===== src/rtl/data_mem_master.sv =====
// data_mem_master: buffers core load/store requests in a small FIFO and sequences them one at a
// time onto a single-port async-read data memory. Define WRITE_VERIFY_EN to read back every store.
module data_mem_master #(
  parameter int ADDR_W     = 8,
  parameter int DATA_W     = 8,
  parameter int FIFO_DEPTH = 2
) (
  input  logic              clk,
  input  logic              reset,
  input  logic              req_valid,
  output logic              req_ready,
  input  logic              req_we,
  input  logic [ADDR_W-1:0] req_addr,
  input  logic [DATA_W-1:0] req_wdata,
  output logic              resp_valid,
  input  logic              resp_ready,
  output logic              resp_we,
  output logic [DATA_W-1:0] resp_rdata,
  output logic              resp_err,
  output logic [ADDR_W-1:0] mem_A,
  output logic [DATA_W-1:0] mem_WD,
  output logic              mem_write,
  input  logic [DATA_W-1:0] mem_out,
  output logic              busy
);

  localparam int PTR_W = $clog2(FIFO_DEPTH);
  localparam logic [PTR_W:0] FULL_CNT = (PTR_W+1)'(FIFO_DEPTH);

`ifdef WRITE_VERIFY_EN
  typedef enum logic [1:0] {ST_IDLE = 2'd0, ST_ACCESS = 2'd1, ST_RESP = 2'd2, ST_VERIFY = 2'd3} state_t;
`else
  typedef enum logic [1:0] {ST_IDLE = 2'd0, ST_ACCESS = 2'd1, ST_RESP = 2'd2} state_t;
`endif

  state_t              state_r;
  logic                fifo_we_r    [FIFO_DEPTH];
  logic [ADDR_W-1:0]   fifo_addr_r  [FIFO_DEPTH];
  logic [DATA_W-1:0]   fifo_wdata_r [FIFO_DEPTH];
  logic [PTR_W-1:0]    wr_ptr_r;
  logic [PTR_W-1:0]    rd_ptr_r;
  logic [PTR_W:0]      count_r;
  logic [PTR_W:0]      count_next_s;
  logic                req_ready_r;
  logic                push_s;
  logic                pop_s;
  logic                head_we_s;
  logic [ADDR_W-1:0]   head_addr_s;
  logic [DATA_W-1:0]   head_wdata_s;
  logic [ADDR_W-1:0]   mem_a_r;
  logic [DATA_W-1:0]   mem_wd_r;
  logic                mem_write_r;
  logic                resp_valid_r;
  logic                resp_we_r;
  logic [DATA_W-1:0]   resp_rdata_r;

  assign head_we_s    = fifo_we_r[rd_ptr_r];
  assign head_addr_s  = fifo_addr_r[rd_ptr_r];
  assign head_wdata_s = fifo_wdata_r[rd_ptr_r];

  assign req_ready  = req_ready_r;
  assign mem_A      = mem_a_r;
  assign mem_WD     = mem_wd_r;
  assign mem_write  = mem_write_r;
  assign resp_valid = resp_valid_r;
  assign resp_we    = resp_we_r;
  assign resp_rdata = resp_rdata_r;
  assign busy       = (state_r != ST_IDLE) || (count_r != '0);

  // FIFO handshake decode: a pop happens only from IDLE or when the pending response retires.
  always_comb begin
    push_s = req_valid && req_ready_r;
    if (count_r == '0) begin
      pop_s = 1'b0;
    end else begin
      case (state_r)
        ST_IDLE: pop_s = 1'b1;
        ST_RESP: pop_s = resp_ready;
        default: pop_s = 1'b0;
      endcase
    end
    count_next_s = count_r + (PTR_W+1)'(push_s) - (PTR_W+1)'(pop_s);
  end

  // Request FIFO storage, pointers and registered not-full flag.
  always_ff @(posedge clk or negedge reset) begin
    if (!reset) begin
      for (int i = 0; i < FIFO_DEPTH; i++) begin
        fifo_we_r[i]    <= 1'b0;
        fifo_addr_r[i]  <= '0;
        fifo_wdata_r[i] <= '0;
      end
      wr_ptr_r    <= '0;
      rd_ptr_r    <= '0;
      count_r     <= '0;
      req_ready_r <= 1'b1;
    end else begin
      if (push_s) begin
        fifo_we_r[wr_ptr_r]    <= req_we;
        fifo_addr_r[wr_ptr_r]  <= req_addr;
        fifo_wdata_r[wr_ptr_r] <= req_wdata;
        wr_ptr_r               <= wr_ptr_r + PTR_W'(1);
      end
      if (pop_s) begin
        rd_ptr_r <= rd_ptr_r + PTR_W'(1);
      end
      count_r     <= count_next_s;
      req_ready_r <= (count_next_s != FULL_CNT);
    end
  end

`ifdef WRITE_VERIFY_EN
  logic resp_err_r;
  assign resp_err = resp_err_r;
`else
  assign resp_err = 1'b0;
`endif

  // Access sequencer: owns the memory pins and the response channel.
  always_ff @(posedge clk or negedge reset) begin
    if (!reset) begin
      state_r      <= ST_IDLE;
      mem_a_r      <= '0;
      mem_wd_r     <= '0;
      mem_write_r  <= 1'b0;
      resp_valid_r <= 1'b0;
      resp_we_r    <= 1'b0;
      resp_rdata_r <= '0;
`ifdef WRITE_VERIFY_EN
      resp_err_r   <= 1'b0;
`endif
    end else begin
      case (state_r)
        ST_IDLE: begin
          if (pop_s) begin
            mem_a_r     <= head_addr_s;
            mem_wd_r    <= head_we_s ? head_wdata_s : '0;
            mem_write_r <= head_we_s;
            state_r     <= ST_ACCESS;
          end
        end
        ST_ACCESS: begin
          // mem_write_r is high in ACCESS exactly when the access is a store
          mem_write_r <= 1'b0;
          resp_we_r   <= mem_write_r;
          if (mem_write_r) begin
            resp_rdata_r <= '0;
`ifdef WRITE_VERIFY_EN
            state_r      <= ST_VERIFY;
`else
            resp_valid_r <= 1'b1;
            state_r      <= ST_RESP;
`endif
          end else begin
            resp_rdata_r <= mem_out;
            resp_valid_r <= 1'b1;
            state_r      <= ST_RESP;
`ifdef WRITE_VERIFY_EN
            resp_err_r   <= 1'b0;
`endif
          end
        end
`ifdef WRITE_VERIFY_EN
        ST_VERIFY: begin
          resp_err_r   <= (mem_out != mem_wd_r);
          resp_valid_r <= 1'b1;
          state_r      <= ST_RESP;
        end
`endif
        ST_RESP: begin
          if (resp_ready) begin
            resp_valid_r <= 1'b0;
            if (pop_s) begin
              mem_a_r     <= head_addr_s;
              mem_wd_r    <= head_we_s ? head_wdata_s : '0;
              mem_write_r <= head_we_s;
              state_r     <= ST_ACCESS;
            end else begin
              state_r <= ST_IDLE;
            end
          end
        end
        default: begin
          mem_write_r  <= 1'b0;
          resp_valid_r <= 1'b0;
          state_r      <= ST_IDLE;
        end
      endcase
    end
  end

endmodule


===== config.mk =====
export PLATFORM = asap7
export DESIGN_NAME = data_mem_master
export DESIGN_NICKNAME = d
export VERILOG_FILES = /design/src/rtl/data_mem_master.sv
export SDC_FILE = /design/constraint.sdc
export NUM_CORES = 1
export LEC_CHECK = 0
export BUFFER_PORTS_ARGS = -buffer_cell BUFx4_ASAP7_75t_R
export CAP_MARGIN = 25
export CORE_AREA = 1 1 11.6 11.8
export CORNER = TC
export CTS_CLUSTER_SIZE = 20
export DETAILED_ROUTE_END_ITERATION = 8
export DIE_AREA = 0 0 12.6 12.8
export PLACE_DENSITY = 0.76
export SETUP_SLACK_MARGIN = 5.0
export SYNTH_ARGS = -nofsm -noshare
export SYNTH_HDL_FRONTEND = slang
export SYNTH_SLANG_ARGS = --single-unit

===== constraint.sdc =====
# times in ps, capacitances in fF
create_clock -name clk -period 240 [get_ports clk]
set_input_delay 48 -clock clk [delete_from_list [all_inputs] [get_ports clk]]
set_output_delay 48 -clock clk [all_outputs]
set_load 5 [all_outputs]

==> results of run 1 <==
==> Yosys cell counts (2+ instances only) <==
cell type,number,area share
NAND2x1,33,0.062
AND2x2,7,0.013
BUFx6f,3,0.0094
DFFASRHQNx1,68,0.55
OA211x2,13,0.032
OR3x1,3,0.0056
AO21x1,39,0.073
XNOR2x2,4,0.014
AO21x2,10,0.022
AND3x1,31,0.058
NOR2x1,6,0.011
OR4x1,2,0.0044
BUFx2,15,0.023
INVx1,51,0.048
OA21x2,22,0.048
==> worst min path at each step <==
stage	endpoint	slack (ps)
3_3_place_gp	fifo_addr_r[7]$_DFFE_PN0P_	69
4_1_cts	fifo_wdata_r[2]$_DFFE_PN0P_	4
2_1_floorplan	req_ready$_DFF_PN1_	21
5_1_grt	fifo_wdata_r[2]$_DFFE_PN0P_	0.3
3_5_place_dp	fifo_wdata_r[15]$_DFFE_PN0P_	70
6_report	fifo_addr_r[14]$_DFFE_PN0P_	6
==> layout by cell type (no fill, tap or decap) <==
cell type	count
AO221x1	1
OR3x2	1
AND2x4	1
AND2x2	7
NAND2x1	33
AOI21x1	1
INVx1	50
INVx6	1
NOR2x1	6
DFFASRHQNx1	68
INVx4	1
BUFx3	19
TIEHIx1	68
OR4x1	2
BUFx8	1
BUFx10	3
AO21x1	39
XNOR2x2	4
BUFx4f	6
INVx2	1
OR5x1	1
OA21x2	22
BUFx6f	9
OAI21x1	1
BUFx12f	2
AND3x1	31
BUFx2	15
INVx8	1
AO21x2	10
INVx3	2
TIELOx1	1
OA211x2	13
BUFx4	51
OR3x1	2
==> metal layers <==
metal | routed length (um) | vias to the layer above | global-route usage
M3 | 479 | 165 | 0.151
M7 | 0 | - | 0
M5 | 45 | 0 | 0.0362
M4 | 73 | 53 | 0.0155
M1 | - | 1258 | -
M6 | 0 | 0 | 0
M2 | 307 | 1805 | 0.145
==> report_power, final <==
group	internal [W]	switching [W]	leakage, nW	total, W
clock network	0.0000944	0.000126	1.88	0.000221
registers	0.000558	0.0000777	11.9	0.000635
logic	0.000577	0.000537	29.6	0.00111
total	0.00123	0.000741	43.3	0.00197
==> worst max-delay path, stage by stage (launching register included) <==
cell	delay (ps)
DFFASRHQNx1	68
AND2x4	25
BUFx6f	15
AND3x1	23
INVx1	10
BUFx6f	20
==> kinds of logic (layout without fill, tap and decap cells) <==
| group | Yosys count | in the layout | share of synthesized area |
|---|---|---|---|
| buf+inv | 71 | 162 | 0.0893 |
| simple gates | 84 | 84 | 0.160 |
| other cells | 2 | 69 | 0.00187 |
| flops | 68 | 68 | 0.552 |
| compound gates | 87 | 87 | 0.184 |
| xor+xnor | 4 | 4 | 0.0137 |
==> state kept, by name, indices dropped and copies added (netlist names) <==
signal        cells
req_ready         1
state_r           2
wr_ptr_r          1
rd_ptr_r          1
fifo_we_r         2
mem_write         1
resp_we           1
fifo_addr_r      16
count_r           2
mem_WD            8
resp_valid        1
resp_rdata        8
mem_A             8
fifo_wdata_r     16
==> timing repair <==
item,CTS,global route
resized for setup,12,8
setup endpoints to repair,21,26
gates cloned,1,0
hold buffers,1,5
endpoints found under the hold margin,34,5
setup buffers,5,3
pin swaps,4,4
==> metrics by stage <==
| stage | TNS, ps | instance area (um^2) | power (W) |
|---|---|---|---|
| after floorplan | -139 | 49.7 | 0.00145 |
| after global placement | 0 | 58.2 | 0.00166 |
| after detailed placement | 0 | 58.2 | 0.00168 |
| after CTS | -42.5 | 60.9 | 0.00195 |
| after global routing | -114 | 61.8 | 0.00203 |
| final | -46.6 | 61.8 | 0.00197 |
==> layout make-up <==
| type | count | area, um^2 |
|---|---|---|
| tap | 78 | 2.27 |
| clock inverter | 4 | 0.350 |
| timing repair buffer | 94 | 10.0 |
| sequential | 68 | 25.8 |
| tie | 69 | 3.02 |
| clock buffer | 12 | 1.24 |
| multi-input combinational | 175 | 16.7 |
| inverter | 52 | 2.39 |
| fill | 562 | 49.1 |
==> flow_metrics.tcl, run 1 <==
set metrics [dict create \
    vias 3281 \
    antenna_cells 0 \
    track_usage 0.0711 \
    startpoint_type "flop" \
    ant_nets 0 \
    drv_slew 0 \
    drive_above_1_share 0.359 \
    die-area_um2 161 \
    rsz0062_at_grt "yes" \
    finClkSkew_ps 6.65 \
    yosysWarnings 1 \
    fin_ws_ps -34.7 \
    violations "negative setup slack" \
    cts_root_buf "BUFx2" \
    grt_max_degree 38 \
    leakage_nw 43.3 \
    place.detailed.hpwl_um 650 \
    setup_viol_count_final 9 \
    layout_min_cycle_time_ps 275 \
    path_max_fanout 2 \
    wl_per_cell_um 1.64 \
    routed_wl_um 906 \
    portBuffers 57 \
    nNetsFinal 498 \
    cts-buffers-inserted 9 \
    syn_area_um2 46.7 \
    yosysUniqueCellTypes 24 \
    whs_path_depth 2 \
    path_class "reg2out" \
    drt_iter0_drc 35 \
    reg2reg_depth 5 \
    fin_crit_sh 1.14 \
    r2r-start "count_r[1]$_DFF_PN0_" \
    placedCellCount 521 \
    crit_start "count_r[0]$_DFF_PN0_" \
    vias_per_cell 5.94 \
    fp.dieW_um 12.6 \
    drc 0 \
    syn_area_per_cell_um2 0.148 \
    worst_slew_pin_slew_ps 89.4 \
    required_ps 192 \
    grt_first_pass_wirelength_um 1460 \
    cts.clk_slew.worst_paths_ps 36 \
    worstPathArrival_ps 227 \
    yosysSeqAreaShare 0.552 \
    max_cap_violations 0 \
    h-tree-depth 3 \
    clock_path_buffers 2 \
    ir_drop_v 0.00979 \
    coreArea_um2 111 \
    slew_headroom 0.721 \
    row_count 39 \
    cp-end-kind "output pin" \
    reg2reg_slack_ps -6 \
    min_path_type "in2reg" \
    ys.flop_type "DFFASRHQNx1" \
    hp-start "req_addr[6]" \
    place_ws_ps 1.42 \
    globalRouteOverflowTotal 0 \
    area_growth_syn_to_layout_pct 32.3 \
    worst_hold_slack_ps 6.18 \
    start_util 0.421 \
    num_io_pins 59 \
    synth_cells 316 \
    async_flop_share 1.00 \
    status "finished with violations" \
    powerDensity_nw_per_um2 31900 \
    first_pass_iters 3 \
    cts_tree "built" \
    grt_pass1_vias 3120 \
    final_cells 552 \
    crit_end "busy" \
    die_h_um 12.8 \
    yosys_register_bits 68 \
    fin_util 0.557 \
    hold_violations 0 \
    rr_endpoint "count_r[0]$_DFF_PN0_" \
    fmax_ghz 3.64 \
    gp_congestion 0.519 \
    clkLatencyLatePin_ps 66 \
    numClockSinks 68 \
]
(Power assumes the default switching activity.)
==> run 2, diff against run 1 <==
- RECOVER_POWER: default -> 100
==> run 2 against run 1 <==
Compared with the run above:
- core utilization is 0.30 points lower
- design area is 0.54% lower
- combinational power hardly changed
- hold slack hardly changed
- global-route usage stayed put
- count of clock-buffer cells in the layout stayed put
- critical path type unchanged
- largest cell class unchanged
- the flow still finishes with violations (negative setup slack)
- register-to-register slack hardly changed
- sequential cell count stayed put
- wire length is 0.22% lower
==> flow_metrics.tcl, run 2 (synthesized netlist as in run 1, its figures left out) <==
set metrics [dict create \
    worst_slew_pin_slew_ps 161 \
    placedCellCount 521 \
    portBuffers 57 \
    wl_per_cell_um 1.64 \
    fin_ws_ps -34.8 \
    coreArea_um2 111 \
    die-area_um2 161 \
    violations "negative setup slack" \
    leakage_nw 42.5 \
    ant_nets 0 \
    slowest_stage "DFFASRHQNx1" \
    crit_family "flip-flops" \
    critPathMaxStageDelay_ps 68 \
    drv_slew 0 \
    worstPathArrival_ps 227 \
    pwr-share-comb 0.563 \
    fillers 567 \
    final_cells 552 \
    clkLatencyLatePin_ps 66 \
    p_sw_w 0.000739 \
    numClockSinks 68 \
    cpMostUsedCell "BUFx6f" \
    status "finished with violations" \
    cts-buffers-inserted 9 \
    grt_pass1_vias 3120 \
    powerDensity_nw_per_um2 31900 \
    vias 3295 \
    row_count 39 \
    place.detailed.hpwl_um 650 \
    fp.dieW_um 12.6 \
    drt_iter0_drc 38 \
    startpoint_type "flop" \
    grt_max_degree 38 \
    path_class "reg2out" \
    vias_per_cell 5.97 \
    min_path_type "in2reg" \
    routed_wl_um 904 \
    path_buf_inv 3 \
    required_ps 192 \
    layout_min_cycle_time_ps 275 \
    grt_first_pass_wirelength_um 1460 \
    antenna_cells 0 \
    setup_viol_count_final 13 \
    fin_crit_sh 1.14 \
    layout_common_cells "DFFASRHQNx1, TIEHIx1, INVx1, BUFx4, AO21x1" \
    globalRouteOverflowTotal 0 \
    die_h_um 12.8 \
    h-tree-depth 3 \
    max_cap_violations 0 \
    path_max_fanout 2 \
    gp_congestion 0.519 \
    rsz0062_at_grt "yes" \
    drive_above_1_share 0.359 \
    reg2reg_slack_ps -6 \
    num_io_pins 59 \
    finClkSkew_ps 6.71 \
    intPower_w 0.00122 \
    tns_ps -50.3 \
    first_pass_iters 3 \
    p_seq_frac 0.324 \
    largestRegisters "fifo_addr_r (16), fifo_wdata_r (16)" \
    hold_violations 0 \
    drc 0 \
    fmax_ghz 3.64 \
    wl_m3_um 480 \
    start_util 0.421 \
    area_growth_syn_to_layout_pct 31.6 \
    swShare 0.377 \
    nNetsFinal 498 \
    cts_tree "built" \
    cts_root_buf "BUFx2" \
    ir_drop_v 0.00976 \
    wl_m4_um 74 \
    clkPwrFrac 0.112 \
    slew_headroom 0.498 \
    clock_path_buffers 2 \
    path_cells "AND2x4 > BUFx6f > AND3x1 > INVx1 > BUFx6f" \
    wl_m2_um 304 \
    track_usage 0.0711 \
    cp-end-kind "output pin" \
    cts.clk_slew.worst_paths_ps 36 \
]
[run 2: changes by cell type in the layout (fill, tap and decap cells not counted)]
cell / change
BUFx2: +8
BUFx6f: -2
BUFx5: +1
BUFx3: -5
BUFx4: -1
BUFx10: -1
[run 2: cell type report]
class	instances	area, um^2	area share
Sequential cell	68	25.8	0.419
Clock inverter	4	0.350	0.00569
Timing Repair Buffer	94	9.71	0.158
Tie cell	69	3.02	0.0491
Clock buffer	12	1.24	0.0202
Multi-Input combinational cell	175	16.7	0.272
Inverter	52	2.39	0.0389
Tap cell	78	2.27	0.0370
[run 2: path summary, 6_finish.rpt]
| kind | cells after the start | to | start |
|---|---|---|---|
| max | 5 | busy | count_r[0]$_DFF_PN0_ |
| min | 2 | fifo_addr_r[14]$_DFFE_PN0P_ | req_addr[6] |
| max reg2reg | 5 | count_r[0]$_DFF_PN0_ | count_r[1]$_DFF_PN0_ |
| min reg2reg | 2 | fifo_addr_r[7]$_DFFE_PN0P_ | fifo_addr_r[7]$_DFFE_PN0P_ |
| max in group asynchronous | 3 | fifo_addr_r[14]$_DFFE_PN0P_ | reset |
| min in group asynchronous | 2 | fifo_wdata_r[13]$_DFFE_PN0P_ | reset |
[run 2: routing by layer]
| metal | vias to the layer above | share of wire | GRT usage |
|---|---|---|---|
| M7 | - | 0 | 0 |
| M6 | 0 | 0 | 0 |
| M5 | 0 | 0.050 | 0.0362 |
| M4 | 53 | 0.082 | 0.0155 |
| M3 | 171 | 0.53 | 0.151 |
| M2 | 1813 | 0.34 | 0.145 |
| M1 | 1258 | - | - |
[run 2: power by group through the flow]
stage	Clock, W	Combinational, W	Sequential [W]
after global routing	0.000231	0.00115	0.000643
final	0.000221	0.00110	0.000635
after global placement	0	0.00102	0.000646
after floorplan	0	0.000807	0.000645
after CTS	0.000221	0.00109	0.000636
after detailed placement	0	0.00103	0.000649
[run 2: through the flow]
stage / util / setup WS, ps / total power, W / hold WS, ps / area, um^2
floorplan: - / -13.6 / 0.00145 / 21.3 / 49.7
global placement: 0.525 / 8.52 / 0.00166 / 69.3 / 58.2
detailed placement: 0.525 / 1.42 / 0.00168 / 69.8 / 58.2
CTS: 0.549 / -38.0 / 0.00195 / 3.66 / 60.9
global route: 0.554 / -45.6 / 0.00203 / 0.289 / 61.5
finish: 0.554 / -34.8 / 0.00196 / 6.20 / 61.5
[run 2: what timing repair did]
action                                 CTS  global route
endpoints found under the hold margin   34             5
hold buffers                             1             5
pin swaps                                4             4
setup buffers                            5             3
setup endpoints to repair               21            26
gates resized for setup                 12             8
cloned                                   1             0
==> run 3, diff against run 2 <==
- HOLD_SLACK_MARGIN: default -> 12.0
==> run 3 against run 2 <==
Compared with the run above:
- design area up 2.5%
- hold slack better by 11 ps
- the run still ends with negative setup slack unresolved
- highest routed layer unchanged
- clock skew up 0.070 ps
==> flow_metrics.tcl, run 3 (synthesized netlist as in run 1, its figures left out) <==
set metrics [dict create \
    status "finished with violations" \
    violations "negative setup slack" \
    finClkSkew_ps 6.78 \
    fin_crit_sh 1.14 \
    nNetsFinal 519 \
    cts-buffers-inserted 9 \
    cts_tree "built" \
    wl_per_cell_um 1.62 \
    cts.clk_slew.worst_paths_ps 35 \
    powerDensity_nw_per_um2 31200 \
    drc 0 \
    drt_iter0_drc 51 \
    cp-end-kind "output pin" \
    tns_ps -51.2 \
    worstPathArrival_ps 226 \
    fillers 561 \
    path_max_fanout 2 \
    die_h_um 12.8 \
    top_usage_layer "M3" \
    drive_above_1_share 0.386 \
    row_count 39 \
    clkLatencyLatePin_ps 66 \
    final_cells 573 \
    wl_m3_um 495 \
    layout_min_cycle_time_ps 274 \
    grt_first_pass_wirelength_um 1490 \
    placedCellCount 521 \
    track_usage 0.0724 \
    grtUsagem3 0.155 \
    clock_path_buffers 2 \
    grt_pass1_vias 3216 \
    place.detailed.hpwl_um 650 \
    slew_headroom 0.551 \
    largestRegisters "fifo_addr_r (16), fifo_wdata_r (16)" \
    antenna_cells 0 \
    fmax_ghz 3.64 \
    path_class "reg2out" \
    worst_slew_pin_slew_ps 144 \
    setup_viol_count_final 14 \
    rsz0062_at_grt "yes" \
    area_growth_syn_to_layout_pct 34.9 \
    vias 3394 \
    numClockSinks 68 \
    portBuffers 57 \
    drv_slew 0 \
    vias_per_cell 5.92 \
    startpoint_type "flop" \
    use_m2 0.147 \
    ant_nets 0 \
    coreArea_um2 111 \
    wl_m2_um 313 \
    h-tree-depth 3 \
    ir_drop_v 0.00979 \
    gp_congestion 0.519 \
    min_path_type "in2reg" \
    fp.dieW_um 12.6 \
    max_cap_violations 0 \
    routed_wl_um 928 \
    fin_ws_ps -34.4 \
    num_io_pins 59 \
    globalRouteOverflowTotal 0 \
    required_ps 192 \
    grt_max_degree 35 \
    hold_violations 0 \
    first_pass_iters 2 \
    cts_root_buf "BUFx2" \
    leakage_nw 44.0 \
    use_m4 0.0163 \
    die-area_um2 161 \
    start_util 0.421 \
    layout_common_cells "DFFASRHQNx1, TIEHIx1, BUFx4" \
    wl_m4_um 72 \
]
run 3: cell count changes in the layout (fill, tap and decap cells not counted), sizes merged:
cell | previous run | this run
BUF | 106 | 127
run 3: area by class of cell:
| type | instances | area (um^2) | area share |
|---|---|---|---|
| Tie cell | 69 | 3.02 | 0.0479 |
| Sequential cell | 68 | 25.8 | 0.409 |
| Timing Repair Buffer | 115 | 11.3 | 0.179 |
| Tap cell | 78 | 2.27 | 0.0361 |
| Multi-Input combinational cell | 175 | 16.7 | 0.265 |
| Clock inverter | 4 | 0.350 | 0.00555 |
| Clock buffer | 12 | 1.24 | 0.0197 |
| Inverter | 52 | 2.39 | 0.0379 |
run 3: per-layer routing:
metal | part of all wire | vias to the layer above
M3 | 0.53 | 197
M7 | 0 | -
M6 | 0 | 0
M5 | 0.051 | 0
M4 | 0.078 | 55
M2 | 0.34 | 1842
M1 | - | 1300
run 3: repair_timing:
| item | in CTS | in global routing |
|---|---|---|
| pin swaps | 4 | 4 |
| endpoints found under the hold margin | 52 | 6 |
| setup endpoints to repair | 21 | 26 |
| gates resized for setup | 12 | 8 |
| hold buffers | 21 | 6 |
| setup buffers | 5 | 3 |
| gates cloned | 1 | 0 |
run 3: final timing paths:
path | endpoint | cells past startpoint | startpoint | slack, ps
hold / removal | resp_rdata[0]$_DFFE_PN0P_ | 3 | mem_out[0] | 17
min in group asynchronous | req_ready$_DFF_PN1_ | 4 | reset | 21
max in group asynchronous | fifo_addr_r[1]$_DFFE_PN0P_ | 5 | reset | 125
setup reg to reg | count_r[0]$_DFF_PN0_ | 5 | count_r[1]$_DFF_PN0_ | -6
hold reg to reg | fifo_addr_r[7]$_DFFE_PN0P_ | 2 | fifo_addr_r[7]$_DFFE_PN0P_ | 67
setup / recovery | busy | 5 | count_r[0]$_DFF_PN0_ | -34
run 3: metrics by stage:
step	total power [W]	instance area (um^2)	hold slack (ps)	setup WS [ps]	utilization
after CTS	0.00195	62.4	14.3	-38.0	0.563
after global routing	0.00203	63.0	12.2	-45.6	0.568
after global placement	0.00166	58.2	69.3	8.52	0.525
after floorplan	0.00145	49.7	21.3	-13.6	-
final	0.00197	63.0	17.1	-34.4	0.568
after detailed placement	0.00168	58.2	69.8	1.42	0.525
run 3: worst max-delay path: stages (launching register included):
cell	delay [ps]
DFFASRHQNx1	68
AND2x4	25
BUFx6f	15
AND3x1	23
INVx1	10
BUFx6f	20
run 3: report_power, final:
group | switching, W | internal, W | leakage (nW) | total (W)
combinational | 0.000538 | 0.000574 | 30.3 | 0.00111
sequential | 0.0000777 | 0.000558 | 11.9 | 0.000635
clock | 0.000126 | 0.0000944 | 1.88 | 0.000220
